## src/rtl/accel_sequencer.sv

```systemverilog
// accel_sequencer
//   Drives an I2C controller to configure a 3-axis accelerometer once and then
//   poll its six data registers periodically, publishing signed X/Y/Z samples.
//
// Ports
//   clk, rst          : system clock, asynchronous active-high reset
//   enable            : run configuration then periodic polling while high
//   i2c_dev_addr      : device address (constant DEV_ADDR_P)
//   i2c_reg_addr      : register address of the current transaction
//   i2c_r_w           : 1 = read, 0 = write
//   i2c_write_data    : byte written on write transactions
//   i2c_start         : one-cycle transaction request
//   i2c_read_data     : byte returned by a read
//   i2c_done          : controller finished (level, cleared on next start)
//   i2c_ready         : controller idle
//   accel_x/y/z       : signed samples {high byte, low byte}
//   data_valid        : one-cycle pulse when accel_* update
//   configured        : configuration writes completed
//   error             : sticky transaction timeout flag
//   dbg_state         : current FSM state encoding
module accel_sequencer #(
    parameter int         POLL_CYCLES    = 5000000,
    parameter int         TIMEOUT_CYCLES = 100000,
    parameter logic [6:0] DEV_ADDR_P     = 7'h1D
) (
    input  logic               clk,
    input  logic               rst,
    input  logic               enable,
    output logic [6:0]         i2c_dev_addr,
    output logic [7:0]         i2c_reg_addr,
    output logic               i2c_r_w,
    output logic [7:0]         i2c_write_data,
    output logic               i2c_start,
    input  logic [7:0]         i2c_read_data,
    input  logic               i2c_done,
    input  logic               i2c_ready,
    output logic signed [15:0] accel_x,
    output logic signed [15:0] accel_y,
    output logic signed [15:0] accel_z,
    output logic               data_valid,
    output logic               configured,
    output logic               error,
    output logic [3:0]         dbg_state
);

    // A width of at least one bit keeps the counters legal when a parameter is 1.
    localparam int PW = (POLL_CYCLES > 1) ? $clog2(POLL_CYCLES) : 1;
    localparam int TW = (TIMEOUT_CYCLES > 1) ? $clog2(TIMEOUT_CYCLES) : 1;
    localparam logic [PW-1:0] POLL_LOAD = PW'(POLL_CYCLES - 1);
    localparam logic [TW-1:0] TMO_LAST  = TW'(TIMEOUT_CYCLES - 1);

    typedef enum logic [3:0] {
        S_IDLE      = 4'd0,
        S_ISSUE     = 4'd1,
        S_WAIT      = 4'd2,
        S_NEXT      = 4'd3,
        S_POLL_WAIT = 4'd4,
        S_PUBLISH   = 4'd5
    } state_t;

    state_t          r_state;
    logic [2:0]      r_step;
    logic [TW-1:0]   r_tmo;
    logic [PW-1:0]   r_poll;
    logic            r_done_q;
    logic [7:0]      r_reg_addr;
    logic            r_r_w;
    logic [7:0]      r_wdata;
    logic [7:0]      r_buf [0:5];
    logic signed [15:0] r_ax;
    logic signed [15:0] r_ay;
    logic signed [15:0] r_az;
    logic            r_valid;
    logic            r_cfg;
    logic            r_err;

    state_t          w_state_nxt;
    logic [2:0]      w_step_nxt;
    logic [2:0]      w_first_step;
    logic [2:0]      w_buf_idx;
    logic            w_done_rise;
    logic            w_capture;
    logic            w_timeout;
    logic            w_set_cfg;
    logic [16:0]     w_cmd;

    // Fixed step list: {r_w, register, write byte}. Steps 2..7 read 0x32..0x37.
    function automatic logic [16:0] step_cmd(input logic [2:0] step);
        case (step)
            3'd0:    return {1'b0, 8'h31, 8'h01};
            3'd1:    return {1'b0, 8'h2D, 8'h08};
            default: return {1'b1, 8'h30 + {5'd0, step}, 8'h00};
        endcase
    endfunction

    // Only a fresh 0->1 transition counts; a done level left over from the
    // previous transaction is ignored until it drops and rises again.
    assign w_done_rise  = i2c_done & ~r_done_q;
    assign w_first_step = r_cfg ? 3'd2 : 3'd0;
    assign w_buf_idx    = r_step - 3'd2;
    assign w_cmd        = step_cmd(w_step_nxt);

    always_comb begin
        w_state_nxt = r_state;
        w_step_nxt  = r_step;
        w_capture   = 1'b0;
        w_timeout   = 1'b0;
        w_set_cfg   = 1'b0;
        case (r_state)
            S_IDLE: begin
                if (enable) begin
                    w_state_nxt = S_ISSUE;
                    w_step_nxt  = w_first_step;
                end
            end
            S_ISSUE: begin
                if (i2c_ready) begin
                    w_state_nxt = S_WAIT;
                end
            end
            S_WAIT: begin
                if (w_done_rise) begin
                    w_state_nxt = S_NEXT;
                    w_capture   = r_r_w;
                end else if (r_tmo == TMO_LAST) begin
                    w_state_nxt = S_POLL_WAIT;
                    w_timeout   = 1'b1;
                end
            end
            S_NEXT: begin
                if (r_step == 3'd7) begin
                    w_state_nxt = S_PUBLISH;
                end else begin
                    w_set_cfg   = (r_step == 3'd1);
                    w_step_nxt  = r_step + 3'd1;
                    w_state_nxt = S_ISSUE;
                end
            end
            S_POLL_WAIT: begin
                if (!enable) begin
                    w_state_nxt = S_IDLE;
                end else if (r_poll == '0) begin
                    w_state_nxt = S_ISSUE;
                    w_step_nxt  = w_first_step;
                end
            end
            S_PUBLISH: begin
                w_state_nxt = S_POLL_WAIT;
            end
            default: begin
                w_state_nxt = S_IDLE;
            end
        endcase
    end

    always_ff @(posedge clk or posedge rst) begin
        if (rst) begin
            r_state    <= S_IDLE;
            r_step     <= 3'd0;
            r_tmo      <= '0;
            r_poll     <= '0;
            r_done_q   <= 1'b0;
            r_reg_addr <= 8'h00;
            r_r_w      <= 1'b0;
            r_wdata    <= 8'h00;
            for (int i = 0; i < 6; i++) begin
                r_buf[i] <= 8'h00;
            end
            r_ax       <= '0;
            r_ay       <= '0;
            r_az       <= '0;
            r_valid    <= 1'b0;
            r_cfg      <= 1'b0;
            r_err      <= 1'b0;
        end else begin
            r_state  <= w_state_nxt;
            r_step   <= w_step_nxt;
            r_done_q <= i2c_done;

            // Command fields are latched on every cycle headed for ISSUE, so
            // they stay fixed through ISSUE and WAIT.
            if (w_state_nxt == S_ISSUE) begin
                {r_r_w, r_reg_addr, r_wdata} <= w_cmd;
            end

            // Timeout counts WAIT cycles only; a stalled ISSUE never counts.
            if (r_state == S_ISSUE) begin
                r_tmo <= '0;
            end else if (r_state == S_WAIT && !w_done_rise && !w_timeout) begin
                r_tmo <= r_tmo + 1'b1;
            end

            if (w_state_nxt == S_POLL_WAIT && r_state != S_POLL_WAIT) begin
                r_poll <= POLL_LOAD;
            end else if (r_state == S_POLL_WAIT && r_poll != '0) begin
                r_poll <= r_poll - 1'b1;
            end

            if (w_capture) begin
                r_buf[w_buf_idx] <= i2c_read_data;
            end

            if (w_timeout) begin
                r_cfg <= 1'b0;
                r_err <= 1'b1;
            end else if (w_set_cfg) begin
                r_cfg <= 1'b1;
            end

            // All three axes move together, and only after a complete burst.
            r_valid <= (r_state == S_PUBLISH);
            if (r_state == S_PUBLISH) begin
                r_ax <= {r_buf[1], r_buf[0]};
                r_ay <= {r_buf[3], r_buf[2]};
                r_az <= {r_buf[5], r_buf[4]};
            end
        end
    end

    assign i2c_dev_addr   = DEV_ADDR_P;
    assign i2c_reg_addr   = r_reg_addr;
    assign i2c_r_w        = r_r_w;
    assign i2c_write_data = r_wdata;
    assign i2c_start      = (r_state == S_ISSUE) && i2c_ready;
    assign accel_x        = r_ax;
    assign accel_y        = r_ay;
    assign accel_z        = r_az;
    assign data_valid     = r_valid;
    assign configured     = r_cfg;
    assign error          = r_err;
    assign dbg_state      = r_state;

endmodule
```

## config.mk

```make
export PLATFORM = ihp-sg13g2
export DESIGN_NAME = accel_sequencer
export DESIGN_NICKNAME = d
export VERILOG_FILES = /design/src/rtl/accel_sequencer.sv
export SDC_FILE = /design/constraint.sdc
export NUM_CORES = 1
export LEC_CHECK = 0
export BUFFER_PORTS_ARGS = -buffer_cell sg13g2_buf_4
export CAP_MARGIN = 40
export CORE_MARGIN = 20
export CORE_UTILIZATION = 45
export CTS_CLUSTER_DIAMETER = 50
export DETAILED_ROUTE_END_ITERATION = 16
export GPL_TIMING_DRIVEN = 1
export PLACE_DENSITY = 0.66
export REMOVE_ABC_BUFFERS = 1
export SLEW_MARGIN = 20
export SYNTH_ARGS = -nofsm -noshare
export SYNTH_HDL_FRONTEND = slang
export SYNTH_SLANG_ARGS = --single-unit
```

## constraint.sdc

```tcl
create_clock -name clk -period 3.8 [get_ports clk]
set_clock_uncertainty 0.05 [all_clocks]
set_input_delay 0 -clock clk [delete_from_list [all_inputs] [get_ports clk]]
set_output_delay 0 -clock clk [all_outputs]
set_load 0.02 [all_outputs]
```

==> results.md, run 1 <==
* Status: finished, violations left
* Failing checks: max-fanout violations
* Crit path buf inv count at 4
* Req. time, crit path at 4010 ps
* First-pass GRT wire length at 33200 um
* DRC errors left at 0
* Most used cell along the critical path: buf_1
* Max-cap check violation count at 0
* GRT Total Usage at 6.72%
* Clock Root Buffer: buf_8
* CTS sink count at 154
* Clk Latency, worst-skew pair at 380 ps
* CP endpoint kind: register
* Area Overhead vs Synth at 22.8%
* Die width at 207 um
* Final #Nets at 748
* F_max at 539 MHz
* Largest net degree at the start of global routing at 17
* Overall die height at 207 um
* Hold Path Depth at 2
* Peak supply drop at 3.45 mV
* Diode count at 0
* Finish-stage setup viols at 0
* Most instantiated library cell after synthesis: dfrbpq_1
* FF-to-FF path depth at 7
* Final core utilization at 57.0%
* Hold Path Origin: i2c_done
* Synth unique cells at 36
* Clock period minus final worst setup slack at 1860 ps
* Die area at 0.0429 mm^2
* Worst Path Class, Setup: register to register
* Slew @ Worst Pin at 492 ps
* Final WL at 21300 um
* Worst-path maximum fanout at 8
* R2R setup slack at 1940 ps
* Final Wtd Congestion at 0.532
* CTS Buffer Depth at 3
* CP top delay family: buffers and inverters
* Max-fanout violation count at 1
* Dpl hpwl at 15700 um
* H-tree depth at 5
* Ports at 93
* Final period util at 48.8%
* Leakage at 858 nW
* Yosys top cell area share at 60.1%
* Post-synthesis sequential area ratio at 60.1%
* Startpoint types: register
* Largest cells by area after synthesis: dfrbpq_1, mux2_1, buf_1
* Grt ovf at 0
* HP Class: input port to register
* Vias in the first global route at 4992
* Post-synth top area cell: dfrbpq_1
* Rows at 43
* Final Slew Violations at 0
* Crit-path cells: nor2b_1 > and2_1 > buf_1 > buf_1 > buf_1 > buf_1 > mux2_1
* Setup slack at placement at 1940 ps
* Setup TNS at 0 ps
* Via count at 4617
* CTS Buf Count at 49
* Worst R2R End: accel_z[4]$_DFFE_PP0P_
* N_taps at 0
* Final ANT Viol Nets at 0
* Most used DFF post-synth: dfrbpq_1
* Pre-antenna DRT Iters at 4
* Synth Instances at 587
* Clock slew at reported path FFs at 30 ps
* Ratio of cells with drive above 1 in the final layout at 18.3%
* DR WL/cell at 28.8 um
* Yosys reg bits at 154
* PortBufs at 76
* Post-synthesis cell area at 0.0126 mm^2
* Placed cell count at 672
* Initial antenna violation count at 0
* Final Worst Setup Slack at 1940 ps
* CP max stage delay at 260 ps
* Most frequent cells after synthesis: dfrbpq_1, mux2_1, buf_1
* Final cell count without fillers at 739
* Core Area at 0.0271 mm^2
* PwrDens at 345 mW/mm^2
* Routed vias/inst at 6.25
* Initial DRC count at 180
* Ys Warns at 1
* Crit path max-delay cell type: buf_1
* Final hold violations at 0
* Mean post-synth cell area at 21.4 um^2
* Reg-to-reg startpoint: dbg_state[0]$_DFF_PP0_
* CTS tree: done
* Initial core utilization at 46.4%
* RSZ-0062 raised after global routing: no
* Hold worst-path end: r_done_q$_DFF_PP0_
* Critical path arrival at 2060 ps
* Max-slew headroom at 80.4%
-- registers in the layout, indices dropped and copies added (netlist names) --
name / cells
accel_z: 16
dbg_state: 3
r_buf: 48
r_done_q: 1
accel_x: 16
i2c_write_data: 1
error: 1
i2c_r_w: 1
r_step: 3
data_valid: 1
configured: 1
r_poll: 23
r_tmo: 17
i2c_reg_addr: 6
accel_y: 16
-- timing repair --
action,4_1_cts,5_1_grt
gates resized for setup,0,0
setup buffers,0,0
hold buffers,12,0
hold endpoints to repair,56,0
-- per-stage QoR --
stage | hold WS [ps] | total power (W) | area, um^2
2_1_floorplan | -17.8 | 0.00324 | 12300
4_1_cts | 36.0 | 0.00535 | 15400
6_report | 60.5 | 0.00533 | 15400
3_5_place_dp | 51.6 | 0.00354 | 13700
5_1_grt | 15.5 | 0.00551 | 15400
3_3_place_gp | 51.2 | 0.00351 | 13700
-- kinds of logic after synthesis --
family                 count (synthesis)  share of synthesized area, %
AO/OA/AOI/OAI                         45                          3.77
XOR/XNOR                              20                          2.31
buffers and inverters                 69                          4.06
flip-flops                           154                          60.1
multiplexers                         108                          15.6
other                                  2                         0.116
AND/OR/NAND/NOR                      189                          14.1
-- report_power, final --
part	total [W]	switching (W)	internal (W)
clock network	0.00180	0.000549	0.00125
logic	0.000756	0.000376	0.000379
registers	0.00277	0.000146	0.00262
-- how the worst max path moves through the flow --
stage	slack (ps)	to	start	depth (start not counted)
final	1940	accel_z[4]$_DFFE_PP0P_	dbg_state[0]$_DFF_PP0_	7
after global routing	1770	accel_z[4]$_DFFE_PP0P_	dbg_state[0]$_DFF_PP0_	7
after CTS	1930	accel_z[4]$_DFFE_PP0P_	dbg_state[0]$_DFF_PP0_	7
after detailed placement	1940	accel_z[4]$_DFFE_PP0P_	dbg_state[0]$_DFF_PP0_	7
after global placement	2000	accel_x[12]$_DFFE_PP0P_	dbg_state[0]$_DFF_PP0_	7
after floorplan	920	accel_x[0]$_DFFE_PP0P_	rst	1
-- cells in the final DEF (no fill, tap or decap), types with 3 or more instances in the layout --
master,netlist,final
a21o_1,12,12
a21oi_1,14,14
a221oi_1,3,3
a22oi_1,3,3
and2_1,12,12
and4_1,3,3
buf_1,43,45
buf_16,0,16
buf_4,3,76
buf_8,1,33
dfrbpq_1,154,154
dlygate4sd3_1,0,12
inv_1,19,25
mux2_1,108,108
nand2_1,32,32
nand2b_1,8,8
nand3_1,13,13
nand3b_1,5,5
nand4_1,10,10
nor2_1,37,37
nor2b_1,16,16
nor3_1,20,20
nor4_1,10,10
nor4_2,4,4
o21ai_1,13,13
or2_1,6,6
or3_1,3,3
or4_1,3,3
tiehi,1,4
tielo,1,12
xnor2_1,16,16
xor2_1,4,4
-- routing by layer --
| metal | wire, um | up-vias | track usage (%) |
|---|---|---|---|
| Metal1 | - | 2422 | - |
| Metal2 | 10800 | 2139 | 15.5 |
| Metal3 | 10200 | 56 | 11.6 |
| Metal4 | 291 | 0 | 0.157 |
| Metal5 | 0 | - | 0 |
-- layout make-up --
type | count | area, um^2
multi-input cells | 362 | 4490
tie cells | 16 | 116
clock inverters | 6 | 32.7
clock buffers | 49 | 1500
fillers | 1336 | 11700
repair buffers | 133 | 1630
flip-flops and latches | 154 | 7540
inverters | 19 | 103
-- worst reg2reg max path, stage delays in order, from the launching register on --
cell and delay [ps]:
dfrbpq_1 250, nor2b_1 160, and2_1 150, buf_1 180
buf_1 210, buf_1 240, buf_1 260, mux2_1 220
Note: power is estimated with default switching activity, not from simulation.
==> run 2, diff against run 1 <==
--- a/config.mk
+++ b/config.mk
@@ -12,7 +12,7 @@
 export CTS_CLUSTER_DIAMETER = 50
 export DETAILED_ROUTE_END_ITERATION = 16
 export GPL_TIMING_DRIVEN = 1
-export PLACE_DENSITY = 0.66
+export PLACE_DENSITY = 0.69
 export REMOVE_ABC_BUFFERS = 1
 export SLEW_MARGIN = 20
 export SYNTH_ARGS = -nofsm -noshare
==> constraint.sdc (replaced) <==
create_clock -name clk -period 1.7 [get_ports clk]
set_clock_uncertainty 0.05 [all_clocks]
set_input_delay 0 -clock clk [delete_from_list [all_inputs] [get_ports clk]]
set_output_delay 0 -clock clk [all_outputs]
set_load 0.02 [all_outputs]
==> run 2 against run 1 <==
The flow still finishes with violations (max-fanout violations). Power rose by 120%. Global-route usage grew 0.30 points. Design area grew 1.6%. Clock power increased by 120%. Sequential share of layout area shrank 0.78 points. Via count rose by 2.8%. Clock-buffer cell count unchanged. Hold slack better by 8.1 ps. Routed wire length rose by 3.9%. Die area did not move. Sequential power is 120% higher. Flip-flop and latch count unchanged. Largest power group unchanged. Highest routed layer is now Metal5.
==> results.md, run 2 (synthesis results as in run 1) <==
* Status: finished, violations left
* Failing checks: max-fanout violations
* Core Area at 0.0271 mm^2
* Vias in the first global route at 5101
* Clock slew at reported path FFs at 30 ps
* Worst R2R End: i2c_reg_addr[3]$_DFFE_PP0P_
* F_max at 628 MHz
* Slew @ Worst Pin at 436 ps
* Die width at 207 um
* Most frequent cells in the layout: dfrbpq_1, mux2_1, buf_4, buf_1, nor2_1
* Max-cap check violation count at 0
* Top flop regs: r_buf: 48 flops, r_poll: 23 flops, r_tmo: 17 flops
* Via count at 4747
* Final hold violations at 0
* Largest net degree at the start of global routing at 17
* Biggest register: r_buf
* Initial DRC count at 207
* Peak supply drop at 12.6 mV
* RSZ-0062 raised after global routing: no
* Initial antenna violation count at 0
* Worst Hold Slack at 68.6 ps
* H-tree depth at 5
* Hold Path Origin: i2c_done
* DRC errors left at 0
* Max-slew headroom at 82.6%
* Placed cell count at 696
* Commonest non-fill, non-tap cell in the layout: dfrbpq_1
* Routed vias/inst at 6.20
* Final #Nets at 775
* Overall die height at 207 um
* N_taps at 0
* Dpl hpwl at 16300 um
* GRT Total Usage at 7.02%
* Req. time, crit path at 1890 ps
* Final period util at 93.6%
* Critical path arrival at 1780 ps
* Final cell count without fillers at 766
* CTS Buffer Depth at 3
* Clk Latency, worst-skew pair at 360 ps
* Final Wtd Congestion at 0.528
* Initial core utilization at 46.4%
* CTS sink count at 154
* Finish-stage setup viols at 0
* Ratio of cells with drive above 1 in the final layout at 19.3%
* Leakage at 843 nW
* Final Slew Violations at 0
* Clock period minus final worst setup slack at 1590 ps
* PortBufs at 76
* Worst-path maximum fanout at 5
* Max FFs per register at 48
* Final ANT Viol Nets at 0
* CTS tree: done
* Ports at 93
* CP endpoint kind: register
* Crit path launch: r_poll[17]$_DFFE_PP0P_
* Grt ovf at 0
* Hold Path Depth at 2
* Startpoint types: register
* Pre-antenna DRT Iters at 4
* Final core utilization at 57.9%
* Tot Pwr at 0.0120 W
* Reg-to-reg startpoint: r_poll[17]$_DFFE_PP0P_
* Area Overhead vs Synth at 24.7%
* Die area at 0.0429 mm^2
* PwrDens at 764 mW/mm^2
* HP Class: input port to register
* Final WL at 22100 um
* First-pass GRT wire length at 34600 um
* R2R setup slack at 110 ps
* Diode count at 0
* Crit path capture: i2c_reg_addr[3]$_DFFE_PP0P_
* DR WL/cell at 28.9 um
* Setup TNS at 0 ps
* CTS Buf Count at 49
* FF-to-FF path depth at 7
* Worst Path Class, Setup: register to register
* Max-fanout violation count at 1
* Fillers at 1332
* Clock Root Buffer: buf_8
* Rows at 43
run 2: cell types whose count changed in the layout (fill, tap and decap cells not counted):
cell	delta
buf_2	+8
nor4_1	-1
nor4_2	+1
dlygate4sd3_1	-1
buf_8	+1
buf_1	+16
buf_4	+3
run 2: worst min path at each step:
stage,end,slack (ps)
after floorplan,r_done_q$_DFF_PP0_,-20
after global placement,r_done_q$_DFF_PP0_,50
after detailed placement,r_done_q$_DFF_PP0_,50
after CTS,r_done_q$_DFF_PP0_,50
after global routing,r_done_q$_DFF_PP0_,50
final,r_done_q$_DFF_PP0_,70
run 2: final cells by class:
type,instances,area (um^2),share of cell area [%]
Multi-Input combinational cell,362,4500,28.7
Sequential cell,154,7540,48.1
Inverter,19,103,0.660
Clock inverter,6,32.7,0.208
Tie cell,16,116,0.741
Clock buffer,49,1500,9.60
Timing Repair Buffer,160,1870,11.9
run 2: metal layers:
layer	track usage (%)	up-vias	routed length, um
Metal4	0	2	208
Metal2	16.4	2196	11300
Metal1	-	2493	-
Metal3	12.1	56	10500
Metal5	0	-	40
run 2: timing repair:
item,CTS,global route
hold endpoints to repair,52,0
endpoints found under the setup margin,0,8
hold buffers,11,0
resized for setup,0,1
setup buffers,0,4
run 2: where the power goes:
| part | switching [W] | internal, W |
|---|---|---|
| registers | 0.000343 | 0.00586 |
| clock network | 0.00120 | 0.00280 |
| logic | 0.000868 | 0.000910 |
| total | 0.00241 | 0.00957 |
run 2: critical path, stage by stage, from the launching register on:
cell and delay, ps:
dfrbpq_1 200, nor4_2 180, and4_2 250, nand4_1 120
buf_1 150, o21ai_1 150, and4_1 250, a21o_1 120
run 2: through the flow:
stage	instance area (um^2)	worst slack, ps
finish	15700	108
global route	15700	8.13
CTS	15600	52.5
detailed placement	13900	66.8
global placement	13900	191
floorplan	12300	-1180
